`src/rtl/bru_pkg.sv`:
```
// Shared types for the branch resolve unit.
//   pred_entry_t : one in-flight prediction {taken, pc, target}
//   bru_state_t  : resolve FSM states
//   INSTR_BYTES  : fall-through step used for not-taken redirects
package bru_pkg;
  localparam int INSTR_BYTES = 4;
  // Entry field width. The top's XLEN must match it.
  localparam int PC_W = 32;

  typedef enum logic {
    RUN     = 1'b0,
    RECOVER = 1'b1
  } bru_state_t;

  typedef struct packed {
    logic            taken;
    logic [PC_W-1:0] pc;
    logic [PC_W-1:0] target;
  } pred_entry_t;
endpackage

```
`src/rtl/bru_pred_fifo.sv`:
```
// In-order FIFO of in-flight predictions.
//   push/wdata : enqueue when not full
//   pop/rdata  : rdata shows the head, and the head is dequeued when not empty
//   clear      : empties the queue; it takes priority over push and pop
//   count/full/empty : occupancy. The explicit counter removes any full/empty ambiguity.
module bru_pred_fifo #(
  parameter  int DEPTH = 4,
  parameter  int W     = 65,
  localparam int AW    = $clog2(DEPTH),
  localparam int CW    = AW + 1
) (
  input  logic          clk,
  input  logic          rst_n,
  input  logic          push,
  input  logic          pop,
  input  logic          clear,
  input  logic [W-1:0]  wdata,
  output logic [W-1:0]  rdata,
  output logic [CW-1:0] count,
  output logic          full,
  output logic          empty
);
  logic [W-1:0]  mem [DEPTH];
  logic [AW-1:0] wr_ptr, rd_ptr;
  logic          do_push, do_pop;

  assign full    = (count == CW'(DEPTH));
  assign empty   = (count == '0);
  assign do_push = push && !full;
  assign do_pop  = pop && !empty;
  assign rdata   = mem[rd_ptr];

  // DEPTH is a power of 2, so the pointers wrap modulo DEPTH on their own.
  always_ff @(posedge clk) begin
    if (!rst_n || clear) begin
      wr_ptr <= '0;
      rd_ptr <= '0;
      count  <= '0;
    end else begin
      if (do_push) wr_ptr <= wr_ptr + 1'b1;
      if (do_pop)  rd_ptr <= rd_ptr + 1'b1;
      count <= count + CW'(do_push) - CW'(do_pop);
    end
  end

  // Storage has no reset. The entries are only read behind a valid count.
  always_ff @(posedge clk) begin
    if (do_push && !clear) mem[wr_ptr] <= wdata;
  end
endmodule

```
`src/rtl/branch_resolve_unit.sv`:
```
// Resolves fetch-time branch predictions against EX outcomes.
//   pred_*      : prediction push from fetch, and pred_ready back-pressure
//   ex_*        : resolution of the oldest in-flight branch
//   upd_*       : predictor update strobe and outcome (registered)
//   flush/redirect_pc : one-cycle squash and restart PC on a mispredict
//   inflight, br_count, mp_count, underflow_err : status and saturating counters
module branch_resolve_unit
  import bru_pkg::*;
#(
  parameter  int XLEN  = 32,
  parameter  int DEPTH = 4,
  parameter  int CNT_W = 16,
  localparam int CW    = $clog2(DEPTH) + 1
) (
  input  logic            clk,
  input  logic            rst_n,
  input  logic            pred_valid,
  input  logic            pred_taken,
  input  logic [XLEN-1:0] pred_pc,
  input  logic [XLEN-1:0] pred_target,
  output logic            pred_ready,
  input  logic            ex_valid,
  input  logic            ex_taken,
  input  logic [XLEN-1:0] ex_target,
  output logic            upd_valid,
  output logic            upd_outcome,
  output logic            flush,
  output logic [XLEN-1:0] redirect_pc,
  output logic [CW-1:0]   inflight,
  output logic [CNT_W-1:0] br_count,
  output logic [CNT_W-1:0] mp_count,
  output logic            underflow_err
);
  bru_state_t  state, state_nxt;
  pred_entry_t wentry, head;
  logic        full, empty, push, pop, mispredict;

  // Ready depends only on registered state. A pop in this same cycle does not free a slot early.
  assign pred_ready = (state == RUN) && !full;
  assign push       = pred_valid && pred_ready;
  assign pop        = ex_valid && (state == RUN) && !empty;
  assign mispredict = pop && ((head.taken != ex_taken) ||
                              (ex_taken && (head.target != ex_target)));

  assign wentry = '{taken: pred_taken, pc: pred_pc, target: pred_target};

  bru_pred_fifo #(.DEPTH(DEPTH), .W($bits(pred_entry_t))) u_fifo (
    .clk   (clk),
    .rst_n (rst_n),
    .push  (push),
    .pop   (pop),
    .clear (mispredict),   // same-cycle push is dropped with the wrong path
    .wdata (wentry),
    .rdata (head),
    .count (inflight),
    .full  (full),
    .empty (empty)
  );

  always_comb begin
    state_nxt = state;
    case (state)
      RUN:     if (mispredict) state_nxt = RECOVER;
      RECOVER: state_nxt = RUN;
      default: state_nxt = RUN;
    endcase
  end

  always_ff @(posedge clk) begin
    if (!rst_n) begin
      state         <= RUN;
      upd_valid     <= 1'b0;
      upd_outcome   <= 1'b0;
      flush         <= 1'b0;
      redirect_pc   <= '0;
      br_count      <= '0;
      mp_count      <= '0;
      underflow_err <= 1'b0;
    end else begin
      state       <= state_nxt;
      upd_valid   <= pop;
      upd_outcome <= pop && ex_taken;
      flush       <= mispredict;
      if (mispredict)
        redirect_pc <= ex_taken ? ex_target : head.pc + XLEN'(INSTR_BYTES);
      if (pop && (br_count != '1))
        br_count <= br_count + 1'b1;
      if (mispredict && (mp_count != '1))
        mp_count <= mp_count + 1'b1;
      if (ex_valid && (state == RUN) && empty)
        underflow_err <= 1'b1;
    end
  end
endmodule

```
`config.mk`:
```
export PLATFORM = ihp-sg13g2
export DESIGN_NAME = branch_resolve_unit
export DESIGN_NICKNAME = d
export VERILOG_FILES = /design/src/rtl/bru_pkg.sv /design/src/rtl/bru_pred_fifo.sv /design/src/rtl/branch_resolve_unit.sv
export SDC_FILE = /design/constraint.sdc
export NUM_CORES = 1
export LEC_CHECK = 0
export BUFFER_PORTS_ARGS = -buffer_cell sg13g2_buf_4
export CAP_MARGIN = 40
export CORE_MARGIN = 20
export CORE_UTILIZATION = 40
export CTS_BUF_LIST = sg13g2_buf_8
export CTS_CLUSTER_DIAMETER = 150
export CTS_CLUSTER_SIZE = 7
export DETAILED_ROUTE_END_ITERATION = 8
export GPL_ROUTABILITY_DRIVEN = 1
export GPL_TIMING_DRIVEN = 1
export PLACE_DENSITY = 0.58
export SLEW_MARGIN = 20
export SYNTH_ARGS = -nofsm -noshare
export SYNTH_HDL_FRONTEND = slang
export SYNTH_HIERARCHICAL = 1
export SYNTH_SLANG_ARGS = --single-unit
```
`constraint.sdc`:
```
create_clock -name clk -period 2.5 [get_ports clk]
set_input_delay 0 -clock clk [delete_from_list [all_inputs] [get_ports clk]]
set_output_delay 0 -clock clk [all_outputs]
set_load 0.02 [all_outputs]
```
======== Word level (Yosys, flattened, before mapping) ========
Memory sizes are Yosys's and may differ from the RTL's. A register that Yosys moved wholly into a read port is not among the register bits.
Cells that the tools add are included.
storage, ports and cells
  flip-flop bits (word level) ............. 76
  bits in writable memories ............... 260
  output and inout port bits .............. 72
  memories kept ........................... 1
memory list
  name        words  width  read ports  clocked after Yosys merged registers in  wr ports  RTL line             source
  u_fifo.mem  4      65     1           1                                        1         bru_pred_fifo.sv:23  logic [W-1:0] mem [DEPTH];
cells by class
  add/sub/neg operators ................... 7
  equal/unequal tests ..................... 5
  muxes and demuxes ....................... 7
  bitwise logic cells ..................... 1
  reduce and logical (&&, ||, !) cells .... 20
operator list
  kind                   count
  $add 16x1->16 const B  2
  $add 32x3->32 const B  1
  $mux 32                1
  $ne 16x16->1 const B   2
  $ne 32x32->1           1
  $logic_and 1x1->1      13
  $add 2x1->2 const B    2
  $logic_not 1->1        4
  $mux 2                 2
  $add 3x1->3            1
  $eq 3x3->1 const B     1
  $logic_not 3->1        1
  $mux 1                 3
  $sub 3x1->3            1
  $logic_or 1x1->1       2
  $pmux 1 s2             1
  $ne 1x1->1             1
  $not 1->1              1

======== Logic depth before layout (Yosys ltp) ========
Gate-level depths: netlist of the first run.
  depth in word-level cells ............... 8
  mapped depth ............................ 16
  depth with buffers taken out ............ 9

======== Cells and area by module ========
Netlist of the first run, hierarchy kept.
modules (own cells, without submodules)
  module               times used  cells an instance  area an instance (µm²)
  bru_pred_fifo        1           696                22012.3
  branch_resolve_unit  1           561                8669.2

======== Worst setup path before layout of the first run ========
OpenSTA, ideal clock, no wires.
  path type ............................... register -> register
  start point ............................. reg with a tool-made name
  end point ............................... mem u_fifo.mem[0][0]
  arrival time ............................ 2221 ps
  data required time ...................... 2382 ps
  slack ................................... 161 ps
  stages on the path, launching flop included .. 17
  buffers on the path ..................... 7
  clock period less this slack ............ 2339 ps
  path through ............................ dfrbpq_1 -> buf_1 -> buf_2 -> buf_2 -> mux4_1 -> xnor2_1 -> nand4_1 -> nor4_1 -> nand3_1 -> buf_4 -> nand2_1 -> inv_1 -> or4_1 -> buf_8 -> buf_16 -> buf_16 -> mux2_1
RTL lines
  what       RTL line
  to (decl)  bru_pred_fifo.sv:23

==> impl_results.md, run 1 <==
* TritonCTS clock tree: done
* Final Critical Period at approximately 2.4 ns
* TritonCTS Buffers at 58
* RSZ-0062 raised after global routing: yes
* DRT Pass-1 Iters at 5
* Clk Latency, worst-skew pair at roughly 0.32 ns
* ANT nets after route at 0
* Syn avg cell area at 24.4 sq um
* CP max FO at 8
* HPWL Detailed at approximately 51000 um
* Slew @ Worst Pin at 0.504 ns
* Initial core utilization at 40.8%
* Die X-Extent at around 320 um
* Critical Path End Type: flip-flop
* Vias in the first global route at 12300
* CTS max path bufs at 3
* Chip height at 317 um
* Root Driver: buf_8
* Grt ovf at 0
* Initial antenna violation count at 0
* Global-route wire length before repair at 94700 um
* Ys flop type: dfrbpq_1
* H-tree Lvls at 3
* Area contributors post-synth: dfrbpq_1, mux2_1, mux4_1, xnor2_1, buf_16
* Fillcell total at slightly above 4000
* Setup crit start kind: flip-flop
* Via/cell ratio at 5.73
* Clock transition at path regs at 0.03 ns
* Area leader, netlist: dfrbpq_1
* Share of the yosys chip area belonging to registers at 54.0%
* Final core occ at a little over 50%
* Ys Warns at 4
* Core Area at approximately 0.075 sq mm
* Max-slew violations at 0
* Netlist cell types at 37
* Setup TNS at 0 ns
* PD cells at about 420 mW/mm^2
* Yosys top cell area share at 54.0%
* Worst slack, placed at -0.0506 ns
* CP required at 2.69 ns
* IO Port Bufs at 173
* Flops & latches, synth at 338
* FP Rows at 72
* Sequential cell area at 0.0166 sq mm
* Worst Clk Skew at about 0.017 ns
* Largest net degree at the start of global routing at 9
* Share of layout cells above drive strength 1 at 17.1%
* Leakage at about 2600 nW
* Initial DRC Count at between 400 and 500
* Status: completed
* Total die area at 0.100 sq mm
* Slew HR at 79.9%
* Final Hold Fails at 0
* Tcrit/Tclk final at a little over nine tenths
* F_max at 0.425 GHz
* Routability Congestion at 0.540
* Routed WL at roughly 64000 um
* Ant diodes at 0
* Peak VDD IR at 10.3 mV
* Worst min path class: in2reg
* Placement Cell Area at 0.0355 sq mm
* Area grow syn2layout at 25.7%
* Clk sink count at 338
* Mapped Area at slightly above 0.03 sq mm
* Max-fanout violation count at 0
* Wire length per cell at 32.6 um
* Synthesized instance count at 1257
* I/O Pins at 174
* Via count at 11300
* CP Class: reg2reg
* Tapcell Cnt at 0
* MaxCap Viol Count at 0
* Fin area at a little under 0.04 sq mm
* Area of the multi-input gates at between 0.01 and 0.015 sq mm
* Power consumption at 0.0160 W
* CP arrival at 2.55 ns
* Nets at 2061
* Number of remaining DRC errors at 0
* Gr usage total at about 8.3%
* # setup viols final at 0
* Setup ws final at 0.147 ns
==> layout by cell type (no fill, tap or decap), types with 14 or more instances in the layout <==
| cell | Yosys | final |
|---|---|---|
| nand3_1 | 41 | 41 |
| nor2_1 | 41 | 41 |
| buf_8 | 23 | 87 |
| xnor2_1 | 51 | 51 |
| nor4_1 | 16 | 15 |
| a21oi_1 | 43 | 42 |
| mux4_1 | 65 | 65 |
| dfrbpq_1 | 338 | 337 |
| mux2_1 | 284 | 284 |
| tiehi | 2 | 338 |
| and2_1 | 28 | 28 |
| o21ai_1 | 61 | 61 |
| dlygate4sd3_1 | 0 | 87 |
| xor2_1 | 18 | 18 |
| nor3_1 | 14 | 14 |
| inv_1 | 24 | 23 |
| nand2_1 | 38 | 37 |
| buf_1 | 34 | 74 |
| nand4_1 | 29 | 29 |
| buf_2 | 22 | 27 |
| buf_4 | 8 | 196 |
==> area by class of cell <==
type / count / share of cell area, %
Timing Repair Buffer: 406 / 14.4
Clock inverter: 1 / 0.0282
Inverter: 24 / 0.343
Sequential cell: 338 / 42.9
Multi-Input combinational cell: 793 / 31.9
Tie cell: 338 / 6.36
Clock buffer: 65 / 3.98
==> cell usage after synthesis, types with 2 or more instances <==
master    instances
and3_1            5
buf_2            22
nor3_1           14
nand2b_1          8
nand4_1          29
or2_1             3
tiehi             2
buf_1            34
nand2_1          38
a221oi_1          4
buf_8            23
xor2_1           18
nor3_2            7
mux2_1          284
xnor2_1          51
nor4_2            8
nor2_1           41
dfrbpq_1        338
and2_1           28
or4_1             4
nand3_1          41
inv_1            24
nand3b_1          4
or3_1             3
nor4_1           16
nor2b_1           4
mux4_1           65
and4_1            9
buf_4             8
o21ai_1          61
a21oi_1          43
buf_16           13
==> metal layers <==
layer   global-route usage, %  wire length [um]
Metal2                   19.4             32800
Metal3                   14.1             30000
Metal4                 0.0335              1150
Metal5                      0                27
==> through the flow <==
step | hold slack (ns) | instances
after floorplan | 0.129 | 1593
after global placement | 0.184 | 1810
after detailed placement | 0.184 | 1810
after CTS | 0.00699 | 1963
after global routing | 0.0223 | 1965
final | 0.0450 | 1965
==> path summary, 6_finish.rpt <==
check / startpoint / endpoint / slack, ns / cells past startpoint
setup / recovery: flip-flop / u_fifo/mem[0][8]$_DFFE_PP_ / 0.15 / 13
hold / removal: ex_target[26] / redirect_pc[26]$_SDFFE_PN0P_ / 0.05 / 4
setup reg to reg: flip-flop / u_fifo/mem[0][8]$_DFFE_PP_ / 0.15 / 13
hold reg to reg: underflow_err$_SDFFE_PN0P_ / underflow_err$_SDFFE_PN0P_ / 0.30 / 2
==> worst max-delay path: stages, from the launching register on <==
cell and delay, ns:
dfrbpq_2 0.19, buf_8 0.09, buf_2 0.16, mux4_1 0.29, xnor2_1 0.08, nand4_1 0.15, nor4_1 0.21, nand3_1 0.21
nand2_2 0.08, inv_2 0.07, or4_1 0.26, buf_8 0.13, buf_2 0.15, mux2_1 0.16
==> report_power, final <==
part / total, W / internal (W) / switching [W]
Sequential: 0.0102 / 0.00957 / 0.000600
Clock: 0.00333 / 0.00191 / 0.00142
Combinational: 0.00252 / 0.00153 / 0.000989
Total: 0.0160 / 0.0130 / 0.00301
==> cell families (layout without fill, tap and decap cells) <==
kind of cell    count (synthesis)  in the layout  synth area share [%]
other cells                     2            338                0.0473
flops                         338            338                  54.0
simple gates                  265            265                  8.55
mux                           349            349                  24.9
compound gates                110            110                  3.35
buf+inv                       124            496                  5.95
xor+xnor                       69             69                  3.26
==> flip-flops by register name, summed over array words and instances, names as in the netlist, named ones only <==
| signal | count |
|---|---|
| u_fifo/mem | 260 |
| redirect_pc | 32 |
| br_count | 16 |
| mp_count | 16 |
| u_fifo/count | 3 |
| u_fifo/rd_ptr | 2 |
| u_fifo/wr_ptr | 2 |
| flush | 1 |
| state | 1 |
| underflow_err | 1 |
| upd_outcome | 1 |
| upd_valid | 1 |
==> what timing repair did <==
| action | CTS | global route |
|---|---|---|
| cloned | 0 | 0 |
| pin swaps | 0 | 6 |
| endpoints found under the hold margin | 288 | 0 |
| resized for setup | 2 | 21 |
| setup buffers | 0 | 2 |
| hold buffers | 87 | 0 |
| endpoints found under the setup margin | 68 | 258 |
(Power assumes the default switching activity.)
==> run 2: changes to the inputs <==
--- a/config.mk
+++ b/config.mk
@@ -16,6 +16,7 @@
 export GPL_ROUTABILITY_DRIVEN = 1
 export GPL_TIMING_DRIVEN = 1
 export PLACE_DENSITY = 0.58
+export SETUP_SLACK_MARGIN = 0.15
 export SLEW_MARGIN = 20
 export SYNTH_ARGS = -nofsm -noshare
 export SYNTH_HDL_FRONTEND = slang
==> constraint.sdc (replaced) <==
create_clock -name clk -period 2.67 [get_ports clk]
set_input_delay 0.1335 -clock clk [delete_from_list [all_inputs] [get_ports clk]]
set_output_delay 0.1335 -clock clk [all_outputs]
set_load 0.02 [all_outputs]
==> run 2 against run 1 <==
  * Setup slack gained 0.13 ns
  * Non-clock buffer count shrank 23
  * Utilization shrank 0.64 points
  * Critical endpoint is now u_fifo/mem[3][38]$_DFFE_PP_
  * Hold slack gained 0.024 ns
  * Global-route usage shrank 0.063 points
  * Largest power group unchanged
  * Flip-flop and latch count is the same
  * Critical path type unchanged
  * Critical path depth grew 2
==> impl_results.md, run 2 (synthesis gave the netlist of run 1 again) <==
* F_max at 0.418 GHz
* Worst Clk Skew at about 0.011 ns
* CP max FO at 8
* Gr usage total at 8.20%
* Die X-Extent at roughly 320 um
* Final core occ at 50.6%
* MaxCap Viol Count at 0
* Most common cell on crit path: buf_8
* Status: completed
* Initial DRC Count at 494
* CTS max path bufs at 3
* Setup crit start kind: flip-flop
* Clock power frac at about a fifth
* Vias in the first global route at 12200
* Fillcell total at between 4000 and 5000
* Via count at 11200
* Number of remaining DRC errors at 0
* Pint at about 0.012 W
* Fin area at between 0.03 and 0.04 sq mm
* CP required at 2.87 ns
* # setup viols final at 0
* Nets at 2038
* CP Class: reg2reg
* IO Port Bufs at 173
* Buf+Inv Stages, Crit Path at 7
* Routability Congestion at 0.539
* Number of flip-flops in the largest register at 260
* Tapcell Cnt at 0
* Placement Cell Area at 0.0351 sq mm
* TritonCTS clock tree: done
* HPWL Detailed at 50800 um
* Critical path, cell by cell: buf_8 -> buf_4 -> mux4_1 -> xnor2_1 -> nand4_1 -> nor4_2 -> nand3_1 -> buf_2 -> nand2_2 -> inv_2 -> nor4_2 -> buf_8 -> buf_2 -> buf_8 -> mux2_1
* Slew HR at between 80% and 90%
* Peak VDD IR at 5.44 mV
* Slowest-stage cell, CP: mux4_1
* Largest net degree at the start of global routing at 9
* Via/cell ratio at a little under 6
* Ant diodes at 0
* Largest reg by FF count: u_fifo/mem
* CP arrival at approximately 2.6 ns
* Clk sink count at 338
* Most frequent cells in the layout: dfrbpq_1, tiehi, mux2_1
* Routed WL at 64100 um
* Critical Path End Type: flip-flop
* Setup TNS at 0 ns
* I/O Pins at 174
* Leakage at 2590 nW
* Max-fanout violation count at 0
* Final Critical Period at approximately 2.4 ns
* Tcrit/Tclk final at 89.7%
* Worst min path class: in2reg
* Initial antenna violation count at 0
* Final Hold Fails at 0
* Max stage delay on crit path at 0.27 ns
* Global-route wire length before repair at 94100 um
* Root Driver: buf_8
* Grt ovf at 0
* Cell family with most CP delay: buffers and inverters
* Largest registers: u_fifo/mem (260), redirect_pc (32)
* Initial core utilization at 40.8%
* ANT nets after route at 0
* Combinational share of power at 15.4%
* RSZ-0062 raised after global routing: yes
* Net Sw Frac at 18.7%
* Core Area at 0.0752 sq mm
* Seq pwr share at between 60% and 70%
* Chip height at between 300 and 400 um
* Clock transition at path regs at roughly 0.03 ns
* Power consumption at ~0.015 W
* TritonCTS Buffers at 58
* Area grow syn2layout at 24.1%
* DRT Pass-1 Iters at 4
* Share of layout cells above drive strength 1 at 16.4%
* Max-slew violations at 0
* Slew @ Worst Pin at ~0.42 ns
* Clk Latency, worst-skew pair at roughly 0.32 ns
* H-tree Lvls at 3
* Net switching power at 0.00280 W
* FP Rows at 72
* Total die area at 0.100 sq mm
* PD cells at 392 mW/mm^2
* Wire length per cell at 33.0 um
## run 2: power groups by stage
stage	clock [W]	sequential, W	combinational [W]
floorplan	0	0.00936	0.00176
global placement	0	0.00957	0.00218
detailed placement	0	0.00959	0.00221
CTS	0.00318	0.00952	0.00230
global route	0.00336	0.00963	0.00250
finish	0.00313	0.00950	0.00230
## run 2: worst paths after layout
| path | from | end | slack (ns) | cells past startpoint |
|---|---|---|---|---|
| max | flip-flop | u_fifo/mem[3][38]$_DFFE_PP_ | 0.28 | 15 |
| min | rst_n | br_count[15]$_SDFFE_PN0P_ | 0.07 | 3 |
| max reg2reg | flip-flop | u_fifo/mem[3][38]$_DFFE_PP_ | 0.28 | 15 |
| min reg2reg | underflow_err$_SDFFE_PN0P_ | underflow_err$_SDFFE_PN0P_ | 0.30 | 2 |
## run 2: tightest hold or removal path, stage by stage
cell and delay (ns):
buf_4 0.08, inv_1 0.09, a21oi_1 0.05
## run 2: repair_timing
action,4_1_cts,5_1_grt
endpoints found under the setup margin,207,249
hold buffers,64,1
hold endpoints to repair,226,2
setup buffers,2,9
pin swaps,5,9
gates resized for setup,15,29
## run 2: metal layers
metal	track usage (%)	wire (um)	vias up
Metal4	0.0629	1160	0
Metal1	-	-	5937
Metal5	0	0	-
Metal3	13.7	29800	139
Metal2	19.6	33100	5164
## run 2: area by class of cell
class                   instances  area, sq um  share of cell area (%)
flip-flops and latches        338        16600                    43.5
multi-input cells             793        12300                    32.3
repair buffers                383         5080                    13.3
tie cells                     338         2450                    6.44
clock buffers                  65         1530                    4.03
inverters                      24          132                   0.348
clock inverters                 1         10.9                  0.0286
## run 2: through the flow
stage                     cells  setup WS, ns  hold WS, ns
after floorplan            1593         0.331        0.263
after global placement     1800        0.0744        0.289
after detailed placement   1800        0.0352        0.297
after CTS                  1932         0.152     0.000828
after global routing       1942         0.129       0.0460
final                      1942         0.275       0.0688
==> run 3: changes to the inputs <==
--- a/config.mk
+++ b/config.mk
@@ -8,14 +8,14 @@
 export BUFFER_PORTS_ARGS = -buffer_cell sg13g2_buf_4
 export CAP_MARGIN = 40
 export CORE_MARGIN = 20
-export CORE_UTILIZATION = 40
+export CORE_UTILIZATION = 45
 export CTS_BUF_LIST = sg13g2_buf_8
 export CTS_CLUSTER_DIAMETER = 150
 export CTS_CLUSTER_SIZE = 7
 export DETAILED_ROUTE_END_ITERATION = 8
 export GPL_ROUTABILITY_DRIVEN = 1
 export GPL_TIMING_DRIVEN = 1
-export PLACE_DENSITY = 0.58
+export PLACE_DENSITY = 0.64
 export SETUP_SLACK_MARGIN = 0.15
 export SLEW_MARGIN = 20
 export SYNTH_ARGS = -nofsm -noshare
==> run 3 against run 2 <==
  * Hold slack lost 0.029 ns
  * Via count fell by 0.36%
  * Die area shrank 9.7%
  * First-iteration DRC count fell by 2.0%
  * Highest routed layer unchanged
  * Wire length down 3.1%
  * Sequential power about the same
  * Global-route usage increased by 0.62 points
  * Total power rose by 0.10%
  * Clock skew up 0.0057 ns
==> impl_results.md, run 3 (synthesis gave the netlist of run 1 again) <==
* Combinational share of power at approximately 15%
* Pint at approximately 0.012 W
* Metal2 Usage GRT at between 20% and 30%
* PD cells at 392 mW/mm^2
* MaxCap Viol Count at 0
* Status: completed
* Number of remaining DRC errors at 0
* Via/cell ratio at 5.78
* Area grow syn2layout at 24.4%
* Routed WL at 62100 um
* Slew HR at 83.8%
* Grt ovf at 0
* Largest registers: u_fifo/mem (260), redirect_pc (32)
* CP arrival at 2.63 ns
* Max-fanout violation count at 0
* Largest reg by FF count: u_fifo/mem
* CP Class: reg2reg
* Die X-Extent at 301 um
* Critical Path End Type: flip-flop
* TritonCTS clock tree: done
* Via count at about 11000
* Setup crit end: u_fifo/mem[2][20]$_DFFE_PP_
* HPWL Detailed at ~49000 um
* Tapcell Cnt at 0
* Final Hold Fails at 0
* Initial core utilization at 45.8%
* Layer with the highest usage: Metal2
* Worst Clk Skew at 0.0171 ns
* Metal3 wire length at 28200 um
* Largest net degree at the start of global routing at 9
* FP Rows at 68
* ANT nets after route at 0
* Fillcell total at between 3000 and 4000
* Net switching power at 0.00280 W
* Tcrit/Tclk final at 91.7%
* F_max at 0.408 GHz
* Reg2reg end: u_fifo/mem[2][20]$_DFFE_PP_
* Core Area at around 0.067 sq mm
* Slew @ Worst Pin at 0.407 ns
* TritonCTS Buffers at 58
* Net Sw Frac at 18.7%
* Max-slew violations at 0
* Initial antenna violation count at 0
* Final Critical Period at 2.45 ns
* Clock transition at path regs at 0.03 ns
* CP max FO at 8
* Worst R2R Path Depth at 16
* Leakage at 2080 nW
* Commonest non-fill, non-tap cell in the layout: tiehi
* CTS max path bufs at 3
* Wire length per cell at 32.1 um
* Placed insts at roughly 1800
* Root Driver: buf_8
* Nets at 2033
* Number of flip-flops in the largest register at 260
* Gr usage total at 8.82%
* DRT Metal2 WL at 32600 um
* R2R setup slack at 0.22 ns
* Initial DRC Count at about 480
* Most frequent cells in the layout: tiehi, dfrbpq_1, mux2_1
* Total die area at 0.0907 sq mm
* IO Port Bufs at 173
* Metal4 WL at 1360 um
* Seq pwr share at 63.7%
* Setup TNS at 0 ns
* Routability Congestion at 0.498
* Clock power frac at 21.0%
* Worst min path class: in2reg
* # setup viols final at 0
* Peak VDD IR at 9.02 mV
* Clk Latency, worst-skew pair at 0.31 ns
* I/O Pins at 174
* Setup crit start kind: flip-flop
* Ant diodes at 0
* DRT Pass-1 Iters at 4
* H-tree Lvls at 3
* Non-filler cells, final at just under 2000
* Metal3 Usage GRT at between 10% and 20%
* RSZ-0062 raised after global routing: yes
* Clk sink count at 338
* Metal4 GRT Util at 0.147%
* Chip height at 301 um
* CP required at 2.86 ns
* Vias in the first global route at 11800
* Share of layout cells above drive strength 1 at 16.8%
* Global-route wire length before repair at slightly above 90000 um
## run 3: cell types whose count changed in the layout (fill, tap and decap cells not counted), sizes merged
cell / change
buf: +7
dlygate4sd3: -12
## run 3: repair_timing
| action | CTS | global route |
|---|---|---|
| hold buffers | 19 | 34 |
| pin swaps | 2 | 8 |
| setup endpoints to repair | 191 | 217 |
| setup buffers | 2 | 17 |
| gates resized for setup | 2 | 27 |
| endpoints found under the hold margin | 36 | 58 |
## run 3: critical path: stages, from the launching register on
cell and delay, ns:
dfrbpq_2 0.23, buf_16 0.10, buf_16 0.07, buf_1 0.09, mux4_1 0.27, xnor2_1 0.08, nand4_1 0.18, nor4_2 0.15
nand3_1 0.11, buf_4 0.11, nand2_1 0.06, inv_2 0.08, nor4_2 0.26, buf_2 0.15, buf_8 0.09, buf_8 0.09
mux2_1 0.16
## run 3: worst min-delay path by stage
stage,slack [ns],endpoint,start,cells after the start
6_report,0.04,u_fifo/mem[3][0]$_DFFE_PP_,pred_target[0],2
5_1_grt,0.002,u_fifo/mem[2][56]$_DFFE_PP_,pred_pc[24],2
4_1_cts,0.00004,u_fifo/mem[3][39]$_DFFE_PP_,pred_pc[7],2
3_5_place_dp,0.29,redirect_pc[30]$_SDFFE_PN0P_,redirect_pc[30]$_SDFFE_PN0P_,2
3_3_place_gp,0.28,redirect_pc[30]$_SDFFE_PN0P_,redirect_pc[30]$_SDFFE_PN0P_,2
2_1_floorplan,0.26,u_fifo/mem[2][14]$_DFFE_PP_,pred_target[14],1
## run 3: metrics by stage
| stage | worst slack, ns | hold WS [ns] | util [%] | cell area [sq um] | power (W) |
|---|---|---|---|---|---|
| finish | 0.222 | 0.0399 | 57.0 | 38200 | 0.0149 |
| global route | 0.0660 | 0.00170 | 57.0 | 38200 | 0.0155 |
| CTS | 0.156 | 0.0000402 | 55.6 | 37200 | 0.0149 |
| detailed placement | 0.121 | 0.287 | 52.8 | 35400 | 0.0118 |
| global placement | 0.127 | 0.284 | 52.8 | 35400 | 0.0117 |
| floorplan | 0.331 | 0.263 | - | 33100 | 0.0111 |
## run 3: routing by layer
metal   up-vias  share of wire, %
Metal4        0               2.2
Metal5        -                 0
Metal2     5101                52
Metal1     5930                 -
Metal3      168                45
## run 3: power groups by stage
stage / Clock (W) / Sequential, W / Combinational (W)
finish: 0.00314 / 0.00952 / 0.00229
global route: 0.00335 / 0.00965 / 0.00248
CTS: 0.00317 / 0.00953 / 0.00224
detailed placement: 0 / 0.00960 / 0.00220
global placement: 0 / 0.00958 / 0.00216
floorplan: 0 / 0.00936 / 0.00176
## run 3: layout make-up
type / instances / area, sq um / share of cell area (%)
Inverter: 24 / 132 / 0.347
Timing Repair Buffer: 378 / 5180 / 13.6
Sequential cell: 338 / 16600 / 43.4
Clock buffer: 65 / 1530 / 4.02
Multi-Input combinational cell: 793 / 12300 / 32.2
Tie cell: 338 / 2450 / 6.43
Clock inverter: 1 / 10.9 / 0.0285
